`src/rtl/johnson_step_ctrl.sv`:
```
// Command-driven sequencer for a WIDTH-bit Johnson ring counter.
// Accepts CLEAR / SET_RATE / RUN_N / RUN_TO commands and issues one-cycle
// step and clear strobes with a direction. It also tracks the ring phase and
// provides the ring pattern expected for that phase.
module johnson_step_ctrl #(
   parameter int unsigned WIDTH = 8,
   parameter int unsigned PW    = 5
) (
   input  logic             clk,
   input  logic             rst_n,
   input  logic             ena,
   input  logic             abort,
   input  logic             cmd_valid,
   input  logic [1:0]       cmd_op,
   input  logic [7:0]       cmd_arg,
   output logic             cmd_ready,
   output logic             jc_step,
   output logic             jc_dir,
   output logic             jc_clr,
   output logic [PW-1:0]    phase,
   output logic [WIDTH-1:0] pattern,
   output logic             busy,
   output logic             done
);

   // Controller states
   localparam logic [1:0] StIdle = 2'd0;
   localparam logic [1:0] StClr  = 2'd1;
   localparam logic [1:0] StRun  = 2'd2;
   localparam logic [1:0] StDone = 2'd3;

   // Command opcodes
   localparam logic [1:0] OpClear   = 2'b00;
   localparam logic [1:0] OpSetRate = 2'b01;
   localparam logic [1:0] OpRunN    = 2'b10;
   localparam logic [1:0] OpRunTo   = 2'b11;

   // The ring has 2*WIDTH phases, numbered 0 .. 2*WIDTH-1
   localparam int unsigned   NPH     = 2 * WIDTH;
   localparam logic [PW-1:0] PH_LAST = PW'(NPH - 1);

   logic [1:0]    state_q, state_d;
   logic [PW-1:0] phase_q, phase_d;
   logic [7:0]    rate_q, rate_d;
   logic [7:0]    presc_q, presc_d;
   logic [7:0]    rem_q, rem_d;
   logic          dir_q, dir_d;

   // RUN_TO helpers: target phase and forward distance from the current phase
   int unsigned   to_tgt;
   int unsigned   to_dist;
   logic [PW-1:0] phase_fwd;
   logic [PW-1:0] phase_rev;

   // Target and modular forward distance for RUN_TO, plus the neighbouring phases
   always_comb begin
      to_tgt    = 32'(cmd_arg[PW-1:0]) % NPH;
      to_dist   = (to_tgt + NPH - 32'(phase_q)) % NPH;
      phase_fwd = (phase_q == PH_LAST) ? '0 : phase_q + PW'(1);
      phase_rev = (phase_q == '0) ? PH_LAST : phase_q - PW'(1);
   end

   // Next-state, command decode and strobe generation; ena low freezes everything
   always_comb begin
      state_d   = state_q;
      phase_d   = phase_q;
      rate_d    = rate_q;
      presc_d   = presc_q;
      rem_d     = rem_q;
      dir_d     = dir_q;
      jc_step   = 1'b0;
      jc_clr    = 1'b0;
      done      = 1'b0;
      cmd_ready = ena && (state_q == StIdle);

      if (ena) begin
         case (state_q)
            StIdle: begin
               if (cmd_valid) begin
                  presc_d = '0;
                  case (cmd_op)
                     OpClear: begin
                        state_d = StClr;
                     end
                     OpSetRate: begin
                        rate_d  = cmd_arg;
                        state_d = StDone;
                     end
                     OpRunN: begin
                        rem_d   = cmd_arg;
                        dir_d   = 1'b0;
                        state_d = (cmd_arg == 8'd0) ? StDone : StRun;
                     end
                     OpRunTo: begin
                        if (to_dist == 0) begin
                           state_d = StDone;
                        end else if (to_dist <= WIDTH) begin
                           // A tie at half the ring resolves forward
                           dir_d   = 1'b0;
                           rem_d   = 8'(to_dist);
                           state_d = StRun;
                        end else begin
                           dir_d   = 1'b1;
                           rem_d   = 8'(NPH - to_dist);
                           state_d = StRun;
                        end
                     end
                     default: state_d = StIdle;
                  endcase
               end
            end

            StClr: begin
               jc_clr  = 1'b1;
               phase_d = '0;
               state_d = StDone;
            end

            StRun: begin
               if (abort) begin
                  state_d = StDone;
               end else if (presc_q == rate_q) begin
                  jc_step = 1'b1;
                  presc_d = '0;
                  phase_d = dir_q ? phase_rev : phase_fwd;
                  rem_d   = rem_q - 8'd1;
                  if (rem_q == 8'd1) begin
                     state_d = StDone;
                  end
               end else begin
                  presc_d = presc_q + 8'd1;
               end
            end

            StDone: begin
               done    = 1'b1;
               state_d = StIdle;
            end

            default: state_d = StIdle;
         endcase
      end
   end

   // Controller registers
   always_ff @(posedge clk or negedge rst_n) begin
      if (!rst_n) begin
         state_q <= StIdle;
         phase_q <= '0;
         rate_q  <= '0;
         presc_q <= '0;
         rem_q   <= '0;
         dir_q   <= 1'b0;
      end else begin
         state_q <= state_d;
         phase_q <= phase_d;
         rate_q  <= rate_d;
         presc_q <= presc_d;
         rem_q   <= rem_d;
         dir_q   <= dir_d;
      end
   end

   // Expected ring value: fill with ones from the LSB, then drain them from the LSB
   always_comb begin
      pattern = '0;
      for (int i = 0; i < int'(WIDTH); i++) begin
         if (int'(phase_q) <= int'(WIDTH)) begin
            pattern[i] = (i < int'(phase_q));
         end else begin
            pattern[i] = (i >= int'(phase_q) - int'(WIDTH));
         end
      end
   end

   assign phase  = phase_q;
   assign jc_dir = dir_q;
   assign busy   = (state_q != StIdle);

endmodule

```
`config.mk`:
```
export PLATFORM = ihp-sg13g2
export DESIGN_NAME = johnson_step_ctrl
export DESIGN_NICKNAME = d
export VERILOG_FILES = /design/src/rtl/johnson_step_ctrl.sv
export SDC_FILE = /design/constraint.sdc
export NUM_CORES = 1
export LEC_CHECK = 0
export BUFFER_PORTS_ARGS = -buffer_cell sg13g2_buf_4
export CAP_MARGIN = 10
export CORE_AREA = 18 18 106 109
export DETAILED_ROUTE_END_ITERATION = 8
export DIE_AREA = 0 0 124 127
export HOLD_SLACK_MARGIN = 0.1
export PLACE_DENSITY = 0.76
export SYNTH_ARGS = -nofsm -noshare
export SYNTH_HDL_FRONTEND = slang
export SYNTH_SLANG_ARGS = --single-unit
```
`constraint.sdc`:
```
create_clock -name clk -period 2.6 [get_ports clk]
set_input_delay 0.13 -clock clk [delete_from_list [all_inputs] [get_ports clk]]
set_output_delay 0.13 -clock clk [all_outputs]
set_load 0.05 [all_outputs]
```
==> results.json, run 1 <==
{
  "cts.path.max_buffers": 2,
  "finalClockSkew_ns": 0.00398,
  "yosysSeqAreaShare": 0.380,
  "dr_wl_metal4_um": 152,
  "syn_inst": 283,
  "nNetsFinal": 356,
  "clockPowerShare": 0.097,
  "max_freq_mhz": 617,
  "p_int_w": 0.00151,
  "worstRegToRegCells": 9,
  "regArea_sq_um": 1570,
  "metal3_length_mm": 3.64,
  "rows": 23,
  "min_path_cells": 3,
  "coreArea_sq_um": 7600,
  "status": "finished, final reports clean",
  "worst_pin_slew_ns": 0.515,
  "numClockSinks": 32,
  "drt_iter0_markers": 159,
  "viasPerCell": 6.23,
  "maxSlewViolCount": 0,
  "cap_violations": 0,
  "grt_pass1_wl_mm": 12.8,
  "slew_headroom": 0.795,
  "port_buffers": 33,
  "route.detailed.drc": 0,
  "grt_usage": 0.0724,
  "clk_latency_ns": 0.22,
  "drv_fanout": 0,
  "ys_ff_latch": 32,
  "wl_per_cell_um": 23.3,
  "grt_overflow": 0,
  "gp_congestion": 0.519,
  "netlist_area_sq_um": 4120,
  "pwr-share-seq": 0.404,
  "critPathSlowestCell": "dfrbpq_1",
  "cp_max_fo": 8,
  "die_w_um": 124,
  "fin_setup_tns_ns": 0,
  "synth.net_count": 298,
  "drt-metal2-wl_mm": 4.13,
  "place_hpwl_mm": 6.25,
  "p_leak_nw": 197,
  "first_pass_iters": 4,
  "rsz0062_at_grt": "no",
  "powerDensity_nw_per_um2": 514,
  "cts_tree": "done",
  "grt_max_degree": 9,
  "fillCellCount": 420,
  "drive_gt1_frac": 0.142,
  "clock-root-buffer": "buf_4",
  "ys_warn_count": 1,
  "hold_buffers": 1,
  "wl_mm": 7.92,
  "hold_class": "in2reg",
  "antenna_found_initial": 0,
  "final_cell_mix": "buf_4, o21ai_1, nor2_1, dfrbpq_1, nand2_1",
  "worst-path-stages": 9,
  "grt_pass1_vias": 2127,
  "cts_max_level": 3,
  "worst-path-buf-inv": 2,
  "critPathTopFamily": "simple AND/OR/NAND/NOR gates",
  "avgSynthCellArea_sq_um": 14.6,
  "postCtsSetupBuffers": 0,
  "die_height_um": 127,
  "critPathCaptureType": "register",
  "swShare": 0.388,
  "final_common_cell": "buf_4",
  "min_period_ns": 1.62,
  "cp-start-kind": "register",
  "setup_viol": 0,
  "die-area_sq_um": 15700,
  "synth_cell_type_count": 33,
  "p_sw_w": 0.000959,
  "nWellTaps": 0,
  "slowest_delay_ns": 0.23,
  "final_util": 0.634,
  "cts_resized": 0,
  "area_growth_syn_to_layout_pct": 16.8,
  "crit_type": "reg2reg",
  "diodes": 0,
  "ir_drop_mv": 4.61,
  "clk_pin_slew_ns": 0.04,
  "worstPathArrival_ns": 1.71,
  "cts_buffers": 9,
  "num_vias": 2111,
  "cp_data_required_time_ns": 2.69,
  "hold_viol": 0,
  "io_pins": 34,
  "crit_chain": "buf_1 > xnor2_1 > nand3b_1 > nor3_2 > nand3_1 > a21oi_2 > buf_1 > o21ai_1 > o21ai_1",
  "multi_input_area_sq_um": 2370,
  "ant_nets": 0,
  "timing.final.crit_share": 0.623,
  "initial_utilization": 0.543,
  "pwr-share-comb": 0.499
}
-- cells by family after synthesis --
group | share of synthesized area
muxes | 0.0621
buffers and inverters | 0.0458
and+or+nand+nor | 0.256
AOI/OAI and AO/OA | 0.175
xor gates and xnor gates | 0.0810
DFF | 0.380
-- final timing paths --
kind | startpoint | endpoint | slack [ns]
max in group asynchronous | rst_n | rem_q[5]$_DFFE_PN0P_ | 1.47
min reg2reg | rem_q[7]$_DFFE_PN0P_ | rem_q[7]$_DFFE_PN0P_ | 0.30
max reg2reg | phase[1]$_DFFE_PN0P_ | rem_q[6]$_DFFE_PN0P_ | 0.98
min in group asynchronous | rst_n | rate_q[2]$_DFFE_PN0P_ | 0.48
min | cmd_op[0] | jc_dir$_DFFE_PN0P_ | 0.12
max | phase[1]$_DFFE_PN0P_ | rem_q[6]$_DFFE_PN0P_ | 0.98
-- flip-flops by register name (all words and copies together) (netlist names) --
| signal | count |
|---|---|
| rem_q | 8 |
| jc_dir | 1 |
| state_q | 2 |
| rate_q | 8 |
| phase | 5 |
| presc_q | 8 |
-- metrics by stage --
stage | worst slack (ns) | hold WS [ns] | area, sq um | instances | power (W)
2_1_floorplan | 1.09 | 0.227 | 4120 | 283 | 0.00190
3_3_place_gp | 1.06 | 0.286 | 4600 | 325 | 0.00222
3_5_place_dp | 1.03 | 0.291 | 4600 | 325 | 0.00223
4_1_cts | 1.01 | 0.100 | 4750 | 335 | 0.00248
5_1_grt | 0.840 | 0.104 | 4820 | 339 | 0.00262
6_report | 0.980 | 0.123 | 4820 | 339 | 0.00247
-- cells in the mapped netlist --
master | count | area share
o21ai_1 | 40 | 0.088
dfrbpq_1 | 32 | 0.38
nor2_1 | 32 | 0.056
nand2_1 | 28 | 0.049
a21oi_1 | 16 | 0.035
mux2_1 | 13 | 0.057
xnor2_1 | 12 | 0.042
inv_1 | 11 | 0.015
nand3_1 | 11 | 0.024
nor2b_1 | 11 | 0.024
xor2_1 | 11 | 0.039
a22oi_1 | 7 | 0.018
and2_1 | 6 | 0.013
nand2b_1 | 6 | 0.013
nor3_1 | 6 | 0.013
nor4_1 | 6 | 0.016
buf_1 | 5 | 0.0088
a21o_1 | 4 | 0.012
a221oi_1 | 4 | 0.014
and3_1 | 4 | 0.012
or3_1 | 3 | 0.0092
a21oi_2 | 2 | 0.0070
nand4_1 | 2 | 0.0053
or2_1 | 2 | 0.0044
buf_16 | 1 | 0.011
buf_2 | 1 | 0.0022
buf_4 | 1 | 0.0035
buf_8 | 1 | 0.0057
mux2_2 | 1 | 0.0048
nand3b_1 | 1 | 0.0031
nor2_2 | 1 | 0.0026
nor3_2 | 1 | 0.0040
nor4_2 | 1 | 0.0053
-- layer usage --
layer   GRT usage  up-vias  share of wire
Metal1          -     1122              -
Metal2      0.185      947           0.52
Metal3      0.114       42           0.46
Metal4          0        0          0.019
Metal5          0        -              0
-- power groups by stage --
stage                     combinational (W)  clock (W)  sequential [W]
final                               0.00123   0.000240        0.000999
after global routing                0.00133   0.000266         0.00102
after CTS                           0.00123   0.000246         0.00100
after detailed placement            0.00123          0         0.00101
after global placement              0.00122          0         0.00100
after floorplan                    0.000862          0         0.00104
-- tightest hold or removal path: cells and delay by family --
kind,cells,cell delay [ns]
buffers and inverters,1,0.08
AOI/OAI and AO/OA,2,0.10
-- area by class of cell --
type                            count  area share
Multi-Input combinational cell    231       0.491
Sequential cell                    32       0.326
Timing Repair Buffer               56       0.144
Clock buffer                        9      0.0271
Inverter                           11      0.0124
Power figures use the tool's default switching activity.
==> inputs of run 2 (changes only) <==
==> constraint.sdc (replaced) <==
create_clock -name clk -period 1.7 [get_ports clk]
set_input_delay 0.085 -clock clk [delete_from_list [all_inputs] [get_ports clk]]
set_output_delay 0.085 -clock clk [all_outputs]
set_load 0.05 [all_outputs]
==> results.json, run 2 (synthesis results as in run 1) <==
{
  "status": "finished, final reports clean",
  "rows": 23,
  "r2r_end": "rem_q[6]$_DFFE_PN0P_",
  "final_cells": 346,
  "cp_max_fo": 8,
  "grt_usage": 0.0744,
  "diodes": 0,
  "route.detailed.drc": 0,
  "cts.path.max_buffers": 2,
  "grt_pass1_wl_mm": 13.5,
  "min_path_cells": 5,
  "final_cell_mix": "buf_4, o21ai_1, nor2_1, dfrbpq_1, nand2_1",
  "io_pins": 34,
  "die_w_um": 124,
  "critPathTopFamily": "buffers and inverters",
  "maxSlewViolCount": 0,
  "nNetsFinal": 363,
  "critPathSlowestCell": "dlygate4sd3_1",
  "final_common_cell": "buf_4",
  "cp-start-kind": "input pin",
  "area_growth_syn_to_layout_pct": 19.4,
  "port_buffers": 33,
  "ir_drop_mv": 7.01,
  "clk_latency_ns": 0.22,
  "cts_tree": "done",
  "p_leak_nw": 197,
  "powerDensity_nw_per_um2": 771,
  "wl_per_cell_um": 23.0,
  "crit_chain": "dlygate4sd3_1 > buf_4 > xnor2_1 > nand3b_1 > nor3_2 > nand3_1 > buf_4 > a21oi_2 > buf_1 > o21ai_1 > o21ai_1",
  "finalClockSkew_ns": 0.00577,
  "gp_congestion": 0.508,
  "cp_data_required_time_ns": 1.79,
  "fin_setup_tns_ns": 0,
  "worst-path-buf-inv": 4,
  "slowest_delay_ns": 0.35,
  "place_inst": 326,
  "min_period_ns": 1.56,
  "drt_iter0_markers": 142,
  "slew_headroom": 0.853,
  "hold_class": "in2reg",
  "grt_overflow": 0,
  "cap_violations": 0,
  "viasPerCell": 6.29,
  "grt_pass1_vias": 2281,
  "fillCellCount": 399,
  "die-area_sq_um": 15700,
  "cts_resized": 0,
  "grt_max_degree": 9,
  "ant_nets": 0,
  "die_height_um": 127,
  "drv_fanout": 0,
  "min_to": "state_q[1]$_DFFE_PN0P_",
  "timing.final.crit_share": 0.918,
  "reg2reg_slack_ns": 0.19,
  "r2r_start": "phase[1]$_DFFE_PN0P_",
  "worstRegToRegCells": 9,
  "clock-root-buffer": "buf_4",
  "num_vias": 2176,
  "worst_pin_slew_ns": 0.368,
  "numClockSinks": 32,
  "max_freq_mhz": 641,
  "drive_gt1_frac": 0.145,
  "coreArea_sq_um": 7600,
  "top_regs": "presc_q (8), rate_q (8), rem_q (8)",
  "wl_mm": 7.94,
  "hold_start": "ena",
  "clk_pin_slew_ns": 0.03,
  "cts_max_level": 3,
  "first_pass_iters": 4,
  "antenna_found_initial": 0,
  "critPathCaptureType": "register",
  "hold_viol": 0,
  "worstPathArrival_ns": 1.65,
  "nWellTaps": 0,
  "place_hpwl_mm": 6.32,
  "initial_utilization": 0.543,
  "rsz0062_at_grt": "no",
  "cts_buffers": 9,
  "crit_type": "in2reg",
  "setup_viol": 0
}
[run 2: cell count changes in the layout (fill, tap and decap cells not counted), sizes merged]
cell	before	now
buf	60	62
dlygate4sd3	5	10
[run 2: layer usage]
layer	wire length (um)	vias up	part of all wire	GRT usage
Metal1	-	1141	-	-
Metal2	4190	987	0.53	0.195
Metal3	3540	48	0.45	0.114
Metal4	211	0	0.027	0
Metal5	0	-	0	0
[run 2: cell type report]
cell class	count	area (sq um)	area share
inverters	11	59.9	0.0122
clock buffers	9	131	0.0265
flip-flops and latches	32	1570	0.319
repair buffers	63	797	0.162
multi-input cells	231	2370	0.481
[run 2: stage by stage]
step | total power [W] | setup WS (ns) | utilization | hold slack, ns | area (sq um)
after floorplan | 0.00291 | 0.188 | - | 0.182 | 4120
after global placement | 0.00339 | 0.262 | 0.607 | 0.279 | 4610
after detailed placement | 0.00342 | 0.210 | 0.607 | 0.283 | 4610
after CTS | 0.00380 | 0.159 | 0.646 | 0.149 | 4910
after global routing | 0.00402 | 0.0306 | 0.648 | 0.174 | 4920
final | 0.00379 | 0.140 | 0.648 | 0.154 | 4920
[run 2: how the worst max path moves through the flow]
stage | startpoint | end | slack [ns] | depth (start not counted)
after floorplan | phase[1]$_DFFE_PN0P_ | rem_q[2]$_DFFE_PN0P_ | 0.19 | 8
after global placement | presc_q[1]$_DFFE_PN0P_ | rem_q[1]$_DFFE_PN0P_ | 0.26 | 7
after detailed placement | phase[1]$_DFFE_PN0P_ | rem_q[6]$_DFFE_PN0P_ | 0.21 | 8
after CTS | cmd_arg[0] | rem_q[6]$_DFFE_PN0P_ | 0.16 | 10
after global routing | cmd_arg[1] | rem_q[6]$_DFFE_PN0P_ | 0.03 | 11
final | cmd_arg[1] | rem_q[6]$_DFFE_PN0P_ | 0.14 | 11
[run 2: worst register-to-register path, stage by stage, from the launching register on]
cell	delay, ns
dfrbpq_1	0.25
xnor2_1	0.14
nand3b_1	0.18
nor3_2	0.20
nand3_1	0.12
buf_4	0.11
a21oi_2	0.08
buf_1	0.17
o21ai_1	0.10
o21ai_1	0.04
[run 2: repair_timing]
item	4_1_cts	5_1_grt
hold buffers	10	0
setup buffers	0	1
endpoints found under the setup margin	0	4
endpoints found under the hold margin	17	0
[run 2: report_power, final]
part           total, W  switching [W]  internal [W]
registers       0.00154       0.000161       0.00138
logic           0.00189        0.00114      0.000756
clock network  0.000360       0.000167      0.000193
==> inputs of run 3 (changes only) <==
==> config.mk (replaced) <==
export PLATFORM = ihp-sg13g2
export DESIGN_NAME = johnson_step_ctrl
export DESIGN_NICKNAME = d
export VERILOG_FILES = /design/src/rtl/johnson_step_ctrl.sv
export SDC_FILE = /design/constraint.sdc
export NUM_CORES = 1
export LEC_CHECK = 0
export CAP_MARGIN = 10
export CORE_AREA = 18 18 105 108
export DETAILED_ROUTE_END_ITERATION = 8
export DIE_AREA = 0 0 123 126
export DONT_BUFFER_PORTS = 1
export HOLD_SLACK_MARGIN = 0.1
export PLACE_DENSITY = 0.72
export SYNTH_ARGS = -nofsm -noshare
export SYNTH_HDL_FRONTEND = slang
export SYNTH_SLANG_ARGS = --single-unit
==> results.json, run 3 (synthesis results as in run 1) <==
{
  "critPathCaptureType": "register",
  "ant_nets": 0,
  "timing.final.crit_share": 0.935,
  "grt_max_degree": 33,
  "cts_max_level": 3,
  "place_area_sq_um": 4220,
  "place_hpwl_mm": 5.93,
  "hold_buffers": 12,
  "hold_slack_ns": 0.115,
  "port_buffers": 0,
  "cts.path.max_buffers": 2,
  "powerDensity_nw_per_um2": 784,
  "dr_wl_metal4_um": 321,
  "initial_utilization": 0.549,
  "max_freq_mhz": 629,
  "final_common_cell": "o21ai_1",
  "io_pins": 34,
  "diodes": 0,
  "crit_type": "reg2reg",
  "nWellTaps": 0,
  "ir_drop_mv": 5.40,
  "rows": 23,
  "clock-root-buffer": "buf_4",
  "metal3_length_mm": 3.42,
  "min_period_ns": 1.59,
  "status": "finished, final reports clean",
  "wl_mm": 8.00,
  "drv_fanout": 0,
  "num_vias": 2129,
  "cp_max_fo": 6,
  "fin_setup_tns_ns": 0,
  "drt_iter0_markers": 112,
  "area_growth_syn_to_layout_pct": 11.2,
  "grt_overflow": 0,
  "drive_gt1_frac": 0.0483,
  "top_regs": "presc_q (8), rate_q (8), rem_q (8)",
  "final_cell_mix": "o21ai_1, buf_1, nor2_1, dfrbpq_1, nand2_1",
  "postCtsSetupBuffers": 0,
  "cts_buffers": 9,
  "die_height_um": 126,
  "viasPerCell": 6.43,
  "first_pass_iters": 4,
  "maxSlewViolCount": 0,
  "hold_viol": 0,
  "worstPathArrival_ns": 1.69,
  "p_leak_nw": 200,
  "hold_class": "in2reg",
  "antenna_found_initial": 0,
  "cts_tree": "done",
  "rsz0062_at_grt": "no",
  "gp_congestion": 0.526,
  "clk_pin_slew_ns": 0.04,
  "numClockSinks": 32,
  "cap_violations": 0,
  "grt_pass1_vias": 2111,
  "dp_slack_ns": 0.174,
  "worst_pin_slew_ns": 0.459,
  "nNetsFinal": 348,
  "crit_start": "state_q[1]$_DFFE_PN0P_",
  "cts_resized": 0,
  "r2r_start": "state_q[1]$_DFFE_PN0P_",
  "coreArea_sq_um": 7510,
  "wl_per_cell_um": 24.2,
  "finalInstanceArea_sq_um": 4580,
  "grt_usage": 0.0744,
  "clk_latency_ns": 0.22,
  "setup_viol": 0,
  "finalClockSkew_ns": 0.00613,
  "die-area_sq_um": 15500,
  "cp-start-kind": "register",
  "fin_ws_ns": 0.111,
  "slew_headroom": 0.817,
  "die_w_um": 123,
  "drt-metal2-wl_mm": 4.25,
  "route.detailed.drc": 0,
  "grt_pass1_wl_mm": 13.0,
  "hold_start": "ena",
  "cp_data_required_time_ns": 1.80
}
run 3: cell types whose count changed in the layout (fill, tap and decap cells not counted):
cell           delta
buf_1            +17
dlygate4sd3_1     +2
buf_4            -34
run 3: path summary, 6_finish.rpt:
check / endpoint / slack [ns] / cells past startpoint
min reg2reg: rem_q[7]$_DFFE_PN0P_ / 0.29 / 2
max: state_q[1]$_DFFE_PN0P_ / 0.11 / 8
max in group asynchronous: presc_q[2]$_DFFE_PN0P_ / 0.85 / 3
min in group asynchronous: rate_q[7]$_DFFE_PN0P_ / 0.55 / 2
max reg2reg: state_q[1]$_DFFE_PN0P_ / 0.11 / 8
min: phase[3]$_DFFE_PN0P_ / 0.12 / 3
run 3: area by class of cell:
| class | instances | area (sq um) |
|---|---|---|
| timing repair buffer | 48 | 459 |
| inverter | 11 | 59.9 |
| sequential | 32 | 1570 |
| fill | 425 | 2930 |
| multi-input combinational | 231 | 2370 |
| clock buffer | 9 | 131 |
run 3: layer usage:
metal | share of wire | GRT usage | vias to the layer above
Metal5 | 0 | 0 | -
Metal4 | 0.040 | 0.00308 | 0
Metal3 | 0.43 | 0.110 | 54
Metal2 | 0.53 | 0.197 | 962
Metal1 | - | - | 1113
run 3: metrics by stage:
step,total power (W),cells,utilization
after floorplan,0.00291,283,-
after global placement,0.00317,305,0.562
after detailed placement,0.00319,305,0.562
after CTS,0.00360,326,0.605
after global routing,0.00382,331,0.610
final,0.00359,331,0.610
run 3: where the power goes:
part           internal, W  switching (W)
Sequential         0.00138       0.000187
Clock             0.000193       0.000170
Combinational     0.000591        0.00108
Total              0.00216        0.00143
run 3: worst max-delay path, cell delays in order, from the launching register on:
cell and delay, ns:
dfrbpq_1 0.23, buf_1 0.15, or2_1 0.12, buf_1 0.23, o21ai_1 0.11, a21oi_1 0.10, a21oi_1 0.08, dlygate4sd3_1 0.40
nor2_1 0.05
